--- config.mk ---
export PLATFORM = asap7
export DESIGN_NAME = bus_slave_resp_arb
export DESIGN_NICKNAME = d
export VERILOG_FILES = /design/src/rtl/bus_slave_resp_arb_pkg.sv /design/src/rtl/bus_prio_enc.sv /design/src/rtl/bus_slave_resp_arb.sv
export SDC_FILE = /design/constraint.sdc
export NUM_CORES = 1
export LEC_CHECK = 0
export ABC_AREA = 1
export BUFFER_PORTS_ARGS = -buffer_cell BUFx2_ASAP7_75t_R
export CORE_MARGIN = 2.5
export CORE_UTILIZATION = 48
export CORNER = BC
export DETAILED_ROUTE_END_ITERATION = 6
export PLACE_DENSITY = 0.81
export SLEW_MARGIN = 10
export SYNTH_ARGS = -nofsm -noshare
export SYNTH_HDL_FRONTEND = slang
export SYNTH_SLANG_ARGS = --single-unit
--- constraint.sdc ---
# times in ps, capacitances in fF
create_clock -name clk -period 240 [get_ports clk]
set_clock_uncertainty 5 [all_clocks]
set_input_delay 48 -clock clk [delete_from_list [all_inputs] [get_ports clk]]
set_output_delay 48 -clock clk [all_outputs]
set_load 1 [all_outputs]
--- src/rtl/bus_slave_resp_arb_pkg.sv ---
// Shared bus definitions: strobe levels, word width and the response FSM state encoding.
package bus_slave_resp_arb_pkg;

   localparam int unsigned WORD_DATA_W = 32;
   localparam int unsigned WAIT_CNT_W  = 16;

   // Bus strobes are active low
   localparam logic ENABLE_  = 1'b0;
   localparam logic DISABLE_ = 1'b1;

   typedef enum logic [0:0] {
      StIdle = 1'b0,
      StWait = 1'b1
   } bus_state_e;

endpackage

--- src/rtl/bus_prio_enc.sv ---
// Priority encoder: index of the lowest-numbered asserted request bit.
module bus_prio_enc #(
   parameter int unsigned N     = 8,
   parameter int unsigned IDX_W = (N > 1) ? $clog2(N) : 1
) (
   input  logic [N-1:0]     req,
   output logic [IDX_W-1:0] idx,
   output logic             valid
);

   always_comb begin
      idx   = '0;
      valid = |req;
      // Scan downwards so the lowest set bit is the last one written
      for (int i = N - 1; i >= 0; i--) begin
         if (req[i]) begin
            idx = IDX_W'(i);
         end
      end
   end

endmodule

--- src/rtl/bus_slave_resp_arb.sv ---
// Slave response arbiter: latches the selected slave on a master strobe, then forwards its
// ready/data to the master as a one-cycle registered pulse, or an error on miss/timeout.
module bus_slave_resp_arb
   import bus_slave_resp_arb_pkg::*;
#(
   parameter int unsigned SLAVE_N = 8,
   parameter int unsigned DATA_W  = WORD_DATA_W,
   parameter int unsigned TIMEOUT = 255
) (
   input  logic                      clk,
   input  logic                      reset,
   input  logic                      mAs_,
   input  logic [SLAVE_N-1:0]        sCS_,
   input  logic [SLAVE_N*DATA_W-1:0] sRdData,
   input  logic [SLAVE_N-1:0]        sRdy_,
   output logic [DATA_W-1:0]         mRdData,
   output logic                      mRdy_,
   output logic                      mErr,
   output logic                      busy
);

   localparam int unsigned IDX_W = (SLAVE_N > 1) ? $clog2(SLAVE_N) : 1;
   localparam logic [WAIT_CNT_W-1:0] CNT_LAST = WAIT_CNT_W'(TIMEOUT - 1);

   bus_state_e             state_q;
   logic [IDX_W-1:0]       sel_q;
   logic [WAIT_CNT_W-1:0]  cnt_q;

   logic [SLAVE_N-1:0]     cs_req;
   logic [IDX_W-1:0]       enc_idx;
   logic                   enc_valid;
   logic                   sel_rdy;
   logic [DATA_W-1:0]      sel_data;

   assign cs_req = ~sCS_;

   bus_prio_enc #(
      .N     (SLAVE_N),
      .IDX_W (IDX_W)
   ) u_prio_enc (
      .req   (cs_req),
      .idx   (enc_idx),
      .valid (enc_valid)
   );

   // Only the latched slave is observed while waiting
   always_comb begin
      sel_rdy  = 1'b0;
      sel_data = '0;
      for (int i = 0; i < SLAVE_N; i++) begin
         if (sel_q == IDX_W'(i)) begin
            sel_rdy  = (sRdy_[i] == ENABLE_);
            sel_data = sRdData[i*DATA_W +: DATA_W];
         end
      end
   end

   always_ff @(posedge clk) begin
      if (reset) begin
         state_q <= StIdle;
         sel_q   <= '0;
         cnt_q   <= '0;
         mRdy_   <= DISABLE_;
         mErr    <= 1'b0;
         mRdData <= '0;
      end else begin
         mRdy_   <= DISABLE_;
         mErr    <= 1'b0;
         mRdData <= '0;
         case (state_q)
            StIdle: begin
               if (mAs_ == ENABLE_) begin
                  if (enc_valid) begin
                     sel_q   <= enc_idx;
                     cnt_q   <= '0;
                     state_q <= StWait;
                  end else begin
                     mRdy_ <= ENABLE_;
                     mErr  <= 1'b1;
                  end
               end
            end
            StWait: begin
               // Ready takes precedence over an expiring wait counter
               if (sel_rdy) begin
                  mRdy_   <= ENABLE_;
                  mRdData <= sel_data;
                  state_q <= StIdle;
               end else if (cnt_q == CNT_LAST) begin
                  mRdy_   <= ENABLE_;
                  mErr    <= 1'b1;
                  state_q <= StIdle;
               end else begin
                  cnt_q <= cnt_q + 1'b1;
               end
            end
            default: state_q <= StIdle;
         endcase
      end
   end

   assign busy = (state_q == StWait);

endmodule

==> flow_summary.ini, run 1 <==
[status]
outcome = completed

[cts]
cts_resized = 0
holdBufCountCts = 0
ctsRootBufferMaster = BUFx4
tritoncts_buffers = 5
htree_levels = 2
insertion_delay_ps = 46
clock_sink_count = 54
postCtsSetupRepairBufs = 0
clk_path_buf_depth = 2
clk_transition_reported_paths_ps = 23
cts_tree = done

[global_route]
global_route_wire_length_before_repair_um = 4102
grt_start_max_net_pins = 83
globalRoute.totalOverflow = 0
grt_pass1_vias = 6686
globalRouteTotalUtil_pct = 11.12

[power]
cellPowerDensity_nw_per_um2 = 9779
power.ir.vdd_worst_mv = 4.324
static-leakage-power_nw = 70.07

[cells_and_area]
post-route-util_pct = 66.23
final_area_um2 = 96.02
antenna-diode-count = 0
fillerInstances = 888
mostFrequentLayoutCells = BUFx2 (310), AND3x1 (196), AND2x2 (73)
total_number_of_nets_in_the_final_design = 1241
layout-area-overhead-vs-synth_pct = 33.05
layout-drive-gt1-share_pct = 48.19
mostFrequentLayoutCell = BUFx2
non_filler_instance_count_after_layout = 1055

[yosys]
synth.avg_cell_area_um2 = 0.1057
synth_area_leaders = AND3x1 (24%), DFFHQNx1 (22%), OR4x1 (9.2%)
ys_types = 26
synth_net_count = 958
syn_area_um2 = 72.17
yosys_most_used_dff = DFFHQNx1
synth_seq_area_share_pct = 21.82
post-synth-top-area-fraction_pct = 23.76
ys_warn_count = 1
netlist_instances = 683
ys_ff_latch = 54
synth_top_area_cell = AND3x1
postSynth.asyncResetShare_pct = 0

[sta]
final.period_utilization_pct = 95.31
rsz_0062_raised_after_global_routing = no
final.setup.tns_ps = 0
max_freq_ghz = 4.372
maxSlewViolCount = 0
setup-violations-final = 0
worst_slew_pin_slew_ps = 162.3
period_needed_ps = 228.8
finalHoldViolations = 0
timing.hold.ws_ps = 20.67
relSlewSlack_pct = 49.28

[floorplan]
floorplan.die.height_um = 17.26
num_io_pins = 310
floorplan.die.width_um = 17.26
row_count = 44
initial_standard_cell_utilization_of_the_core_pct = 49.78
core_um2 = 145.0
die_area_um2 = 297.9

[placement]
dp.final_hpwl_um = 2365
placed_cells = 1047
io_buffers = 309
placedInstanceArea_um2 = 95.09
gpl.final_weighted_congestion = 0.5568

[worst_setup_path]
critical_path_required_time_ps = 280
worst-setup-path-type = flop to flop
timing.critical_path.arrival_ps = 268
startpoint_type = flop
timing.critical_path.fanout_max = 32
cp-end-kind = flop

[drt]
ant_nets_after_route = 0
route.detailed.vias_per_inst = 7.164
drt_pre_antenna_iters = 4
vias = 7558
drt-wirelength-per-cell_um = 2.727
routed_wl_um = 2877
remaining_drc_errors = 0
dr.first_iter.drc_count = 175

[job]
cap_violations = 0

[min_path]
holdCritPathClass = primary input to flop
-- stage by stage --
stage	power, W	worst slack, ps
after CTS	0.0009404	15.73
after floorplan	0.0006164	21.63
after global placement	0.0007426	22.03
final	0.0009390	11.25
after detailed placement	0.0007448	19.41
after global routing	0.0009650	4.404
-- Yosys cell counts, types with 2 or more instances --
cell / count
AND2x2: 73
AND3x1: 196
AO21x1: 5
AO32x1: 2
AOI21x1: 21
BUFx2: 48
BUFx3: 4
BUFx6f: 5
DFFHQNx1: 54
INVx1: 62
NAND2x1: 39
NAND2x2: 2
NAND3x1: 10
NOR2x1: 31
NOR2x2: 5
NOR3x1: 6
OA21x2: 35
OAI21x1: 10
OR4x1: 65
XOR2x2: 4
-- state kept, by name, summed over array words and instances, names as in the netlist --
register	flops
mErr	1
mRdData	32
busy	1
mRdy_	1
cnt_q	16
sel_q	3
-- area by class of cell --
type	instances	area, um^2	area share [%]
Sequential cell	54	15.76	16.41
Inverter	64	2.945	3.067
Timing Repair Buffer	333	24.92	25.95
Multi-Input combinational cell	508	48.90	50.93
Clock buffer	8	0.9331	0.9718
Tap cell	88	2.566	2.672
-- where the power goes --
group          switching, W  internal, W  leakage (nW)
clock network      0.000113    0.0000938         0.739
registers        0.00000613     0.000352          8.89
logic              0.000179     0.000195          60.4
-- path summary, 6_finish.rpt --
kind / start / end / slack (ps) / depth (start not counted)
max: sel_q[0]$_SDFFE_PP0P_ / mRdData[28]$_SDFF_PP0_ / 11 / 7
min: reset / cnt_q[11]$_SDFFE_PP0P_ / 21 / 2
max reg2reg: sel_q[0]$_SDFFE_PP0P_ / mRdData[28]$_SDFF_PP0_ / 11 / 7
min reg2reg: cnt_q[3]$_SDFFE_PP0P_ / cnt_q[3]$_SDFFE_PP0P_ / 32 / 1
-- cell families (layout without fill, tap and decap cells) --
family / count (synthesis) / in the layout / share of synthesized area, %
XOR/XNOR: 4 / 4 / 0.8889
AND/OR/NAND/NOR: 430 / 430 / 55.78
flip-flops: 54 / 54 / 21.82
AO/OA/AOI/OAI: 74 / 74 / 11.09
buffers and inverters: 121 / 405 / 10.42
-- per-layer routing --
metal / up-vias / wire (um) / GRT usage [%]
M1: 2916 / - / -
M5: 10 / 313 / 6.661
M7: - / 0 / 0
M6: 10 / 0 / 0
M3: 691 / 1127 / 18.85
M2: 3739 / 870 / 20.83
M4: 192 / 566 / 9.013
-- critical path: stages, from the launching register on --
cell and delay (ps):
DFFHQNx1 45, BUFx3 21, NAND2x2 15, NOR2x1 13
BUFx3 25, AND2x2 33, OR4x1 26, OA21x2 17
No activity file was read; power rests on OpenSTA's default activity.
==> run 2: changes to the inputs <==
Clock period 240 ps to 220 ps, I/O delays scaled along.
==> flow_summary.ini, run 2 (same netlist as run 1, synthesis figures left out) <==
[cts]
cts_resized = 0
postCtsSetupRepairBufs = 0
holdBufCountCts = 0
clk_path_buf_depth = 2
insertion_delay_ps = 47
cts_tree = done
ctsRootBufferMaster = BUFx4
htree_levels = 2
clock_sink_count = 54
tritoncts_buffers = 5
clk_transition_reported_paths_ps = 25

[min_path]
holdCritPathClass = primary input to flop
hold_path.startpoint = reset
min_delay_path_depth = 2

[worst_setup_path]
cp-end-kind = flop
crit_path_cell_trace = BUFx3 > NAND2x2 > NOR2x1 > BUFx3 > AND2x2 > OR4x1 > OA21x2
critPathMostFrequentCell = BUFx3
critical_path_required_time_ps = 263
worstRegToRegCells = 7
timing.critical_path.arrival_ps = 266
number_of_gates_on_the_worst_path_with_buffers_counted = 7
crit_start = sel_q[0]$_SDFFE_PP0P_
timing.critical_path.fanout_max = 32
r2r_start = sel_q[0]$_SDFFE_PP0P_
worst_path_dominant_cell_family = simple AND/OR/NAND/NOR gates
cp_slowest_stage_delay_ps = 45
rr_endpoint = mRdData[0]$_SDFF_PP0_
critical_path.slowest_cell = DFFHQNx1
worstPathBufferInverterCount = 2
startpoint_type = flop
critical_path.endpoint = mRdData[0]$_SDFF_PP0_
setup_slack_on_the_worst_flop_to_flop_path_ps = -3
worst-setup-path-type = flop to flop

[sta]
final.setup.tns_ps = -11.71
finalHoldViolations = 0
relSlewSlack_pct = 53.27
rsz_0062_raised_after_global_routing = yes
slack_of_the_critical_path_ps = -2.891
maxSlewViolCount = 0
worst_slew_pin_slew_ps = 149.5
setup-violations-final = 10
final.period_utilization_pct = 101.3
period_needed_ps = 222.9
max_freq_ghz = 4.487

[cells_and_area]
post-route-util_pct = 67.45
layout-drive-gt1-share_pct = 48.83
mostFrequentLayoutCell = BUFx2
layout-area-overhead-vs-synth_pct = 35.50
antenna-diode-count = 0
registers.top_by_ff_count = mRdData
mostFrequentLayoutCells = BUFx2 (309), AND3x1 (196), AND2x2 (73)
final_area_um2 = 97.79
total_number_of_nets_in_the_final_design = 1253
layout_top_registers = mRdData: 32 flops, cnt_q: 16 flops, sel_q: 3 flops
number_of_flip_flops_under_the_largest_register_name = 32

[placement]
dp.final_hpwl_um = 2404
io_buffers = 309
gpl.final_weighted_congestion = 0.5817
placedInstanceArea_um2 = 96.49

[global_route]
grt_start_max_net_pins = 74
globalRoute.totalOverflow = 0
grt_pass1_vias = 6818
globalRouteTotalUtil_pct = 11.08
global_route_wire_length_before_repair_um = 4110

[status]
outcome = finished with violations
violations = setup timing

[drt]
drt_pre_antenna_iters = 3
remaining_drc_errors = 0
drt-wirelength-per-cell_um = 2.713
route.m3.wl_um = 1131
m2_length_um = 873
dr.first_iter.drc_count = 189
routed_wl_um = 2895
routed-wl-m4_um = 571
vias = 7652
route.detailed.vias_per_inst = 7.172
ant_nets_after_route = 0

[job]
cap_violations = 0

[floorplan]
core_um2 = 145.0
row_count = 44
initial_standard_cell_utilization_of_the_core_pct = 49.78
floorplan.die.height_um = 17.26
floorplan.die.width_um = 17.26
num_io_pins = 310
die_area_um2 = 297.9

[power]
cellPowerDensity_nw_per_um2 = 11250
design_power_total_w = 0.001100
power.ir.vdd_worst_mv = 4.445
static-leakage-power_nw = 72.12
## run 2: layer usage
layer	share of wire [%]	vias to the layer above	track usage, %
M2	30	3719	21.66
M5	11	8	6.755
M1	-	2940	-
M7	0	-	0
M3	39	775	18.92
M4	20	202	7.673
M6	0	8	0
## run 2: through the flow
stage	setup WS, ps	hold WS [ps]	cells
global placement	5.543	31.87	1059
global route	-0.8293	13.84	1067
detailed placement	4.060	32.13	1059
finish	-2.891	15.31	1067
CTS	6.980	14.22	1067
floorplan	1.634	30.58	683
## run 2: area by class of cell
type,count,area (um^2)
Sequential cell,54,15.76
Inverter,64,2.945
Timing Repair Buffer,345,26.32
Fill cell,870,47.20
Clock buffer,8,1.298
Multi-Input combinational cell,508,48.90
Tap cell,88,2.566
## run 2: report_power, final
part           internal [W]  leakage, nW  switching [W]
sequential         0.000384         8.89     0.00000680
clock              0.000157         1.15       0.000131
combinational      0.000224         62.1       0.000197
total              0.000765         72.1       0.000335
## run 2: how the worst min path moves through the flow
stage	end	slack, ps
5_1_grt	cnt_q[12]$_SDFFE_PP0P_	14
3_5_place_dp	cnt_q[3]$_SDFFE_PP0P_	32
6_report	cnt_q[12]$_SDFFE_PP0P_	15
2_1_floorplan	cnt_q[3]$_SDFFE_PP0P_	31
3_3_place_gp	cnt_q[3]$_SDFFE_PP0P_	32
4_1_cts	cnt_q[12]$_SDFFE_PP0P_	14
==> run 3: changes to the inputs <==
Settings changed: HOLD_SLACK_MARGIN set to 8.0, REMOVE_ABC_BUFFERS set to 1.
Clock period 220 ps to 224 ps, I/O delays scaled along.
==> flow_summary.ini, run 3 (same netlist as run 1, synthesis figures left out) <==
[status]
outcome = finished with violations
violations = setup timing

[worst_setup_path]
crit_path_cell_trace = INVx5 > BUFx6f > AND3x1 > OR4x1 > OA21x2
rr_endpoint = mRdData[17]$_SDFF_PP0_
worstRegToRegCells = 5
worst-setup-path-type = flop to flop
critical_path.slowest_cell = DFFHQNx2
worstPathBufferInverterCount = 2
timing.critical_path.arrival_ps = 274
cp_slowest_stage_delay_ps = 56
setup_slack_on_the_worst_flop_to_flop_path_ps = -15
critical_path_required_time_ps = 259
worst_path_dominant_cell_family = flip-flops
cp-end-kind = flop
r2r_start = sel_q[2]$_SDFFE_PP0P_
startpoint_type = flop
timing.critical_path.fanout_max = 86

[drt]
m2_length_um = 740
route.m3.wl_um = 1010
dr.first_iter.drc_count = 126
route.detailed.vias_per_inst = 6.933
drt-wirelength-per-cell_um = 2.665
ant_nets_after_route = 0
routed_wl_um = 2849
drt_pre_antenna_iters = 6
routed-wl-m4_um = 644
remaining_drc_errors = 0
vias = 7411

[sta]
maxSlewViolCount = 0
final.period_utilization_pct = 106.7
relSlewSlack_pct = 30.80
max_freq_ghz = 4.183
rsz_0062_raised_after_global_routing = yes
finalHoldViolations = 0
setup-violations-final = 15
slack_of_the_critical_path_ps = -15.08
worst_slew_pin_slew_ps = 221.4
period_needed_ps = 239.1
timing.hold.ws_ps = 12.86

[power]
static-leakage-power_nw = 73.01
cellPowerDensity_nw_per_um2 = 10820
fraction_of_power_consumed_by_combinational_cells_pct = 39.1
cellInternalPower_w = 0.0007276
p_switching_w = 0.0003349
power.ir.vdd_worst_mv = 4.453
sw_share_pct = 31.52
pwr-share-clk_pct = 24.7
pwr-share-seq_pct = 36.2

[cells_and_area]
fillerInstances = 892
layout-drive-gt1-share_pct = 49.34
total_number_of_nets_in_the_final_design = 1255
mostFrequentLayoutCells = BUFx2 (309), AND3x1 (196), AND2x2 (72)
registers.top_by_ff_count = mRdData
antenna-diode-count = 0
number_of_flip_flops_under_the_largest_register_name = 32
layout_top_registers = mRdData: 32 flops, cnt_q: 16 flops, sel_q: 3 flops
layout-area-overhead-vs-synth_pct = 36.12
final_area_um2 = 98.24
mostFrequentLayoutCell = BUFx2
post-route-util_pct = 67.76

[placement]
dp.final_hpwl_um = 2378
place_worst_setup_slack_ps = -0.1863
placedInstanceArea_um2 = 96.46
io_buffers = 309
gpl.final_weighted_congestion = 0.6067

[floorplan]
floorplan.die.width_um = 17.26
core_um2 = 145.0
num_io_pins = 310
die_area_um2 = 297.9
initial_standard_cell_utilization_of_the_core_pct = 49.78
floorplan.die.height_um = 17.26
row_count = 44

[cts]
insertion_delay_ps = 48
ctsRootBufferMaster = BUFx4
tritoncts_buffers = 5
clk_path_buf_depth = 2
htree_levels = 2
clk_transition_reported_paths_ps = 27
cts_tree = done
holdBufCountCts = 0
clock_sink_count = 54

[min_path]
holdCritPathClass = primary input to flop
hold_path.startpoint = reset
whs_endpoint = cnt_q[1]$_SDFFE_PP0P_
min_delay_path_depth = 2

[global_route]
globalRouteTotalUtil_pct = 11.07
grt_pass1_vias = 7079
grt_start_max_net_pins = 96
global_route_wire_length_before_repair_um = 4034
globalRoute.totalOverflow = 0

[job]
cap_violations = 0
run 3: changes by cell type in the layout (fill, tap and decap cells not counted), sizes merged:
cell,previous run,this run
INV,64,65
BUF,353,354
run 3: through the flow:
step | total power (W) | TNS (ps) | std cells
finish | 0.001063 | -181.7 | 1069
floorplan | 0.0006333 | -16787 | 626
global route | 0.001090 | -20.68 | 1069
detailed placement | 0.0008093 | -0.1863 | 1058
CTS | 0.001059 | 0 | 1066
global placement | 0.0008075 | 0 | 1058
run 3: cell type report:
| type | instances | area, um^2 | area share [%] |
|---|---|---|---|
| inverter | 64 | 2.960 | 3.013 |
| sequential | 54 | 15.79 | 16.07 |
| clock buffer | 7 | 1.064 | 1.083 |
| timing repair buffer | 347 | 26.67 | 27.14 |
| clock inverter | 1 | 0.1166 | 0.1187 |
| tap | 88 | 2.566 | 2.612 |
| multi-input combinational | 508 | 49.08 | 49.96 |
run 3: repair_timing:
item                                    4_1_cts  5_1_grt
endpoints found under the setup margin        0       38
setup buffers                                 0        3
resized for setup                             0        8
run 3: worst max path at each step:
| stage | start | end | slack, ps | cells past startpoint |
|---|---|---|---|---|
| after global placement | sel_q[0]$_SDFFE_PP0P_ | cnt_q[9]$_SDFFE_PP0P_ | 4 | 10 |
| after global routing | sel_q[1]$_SDFFE_PP0P_ | mRdData[27]$_SDFF_PP0_ | -2 | 10 |
| final | sel_q[2]$_SDFFE_PP0P_ | mRdData[17]$_SDFF_PP0_ | -15 | 5 |
| after CTS | sel_q[0]$_SDFFE_PP0P_ | cnt_q[9]$_SDFFE_PP0P_ | 3 | 10 |
| after floorplan | sel_q[2]$_SDFFE_PP0P_ | cnt_q[0]$_SDFFE_PP0P_ | -389 | 9 |
| after detailed placement | sel_q[0]$_SDFFE_PP0P_ | cnt_q[9]$_SDFFE_PP0P_ | -0.2 | 10 |
run 3: power groups by stage:
stage	clock network [W]	registers [W]	logic (W)
6_report	0.000263	0.000385	0.000415
5_1_grt	0.000273	0.000385	0.000432
4_1_cts	0.000264	0.000385	0.000410
3_5_place_dp	0	0.000400	0.000409
3_3_place_gp	0	0.000400	0.000408
2_1_floorplan	0	0.000414	0.000219
run 3: worst reg2reg max path: cells and delay by family, from the launching register on:
| family | cells | stage delay [ps] |
|---|---|---|
| compound gates | 1 | 15 |
| simple gates | 2 | 109 |
| flops | 1 | 56 |
| buf+inv | 2 | 48 |
run 3: metal layers:
metal | up-vias | global-route usage (%) | part of all wire (%)
M3 | 696 | 16.42 | 35
M7 | - | 0 | 0.035
M2 | 3519 | 17.26 | 26
M6 | 14 | 0 | 0.035
M5 | 18 | 10.65 | 16
M4 | 220 | 12.10 | 23
M1 | 2944 | - | -
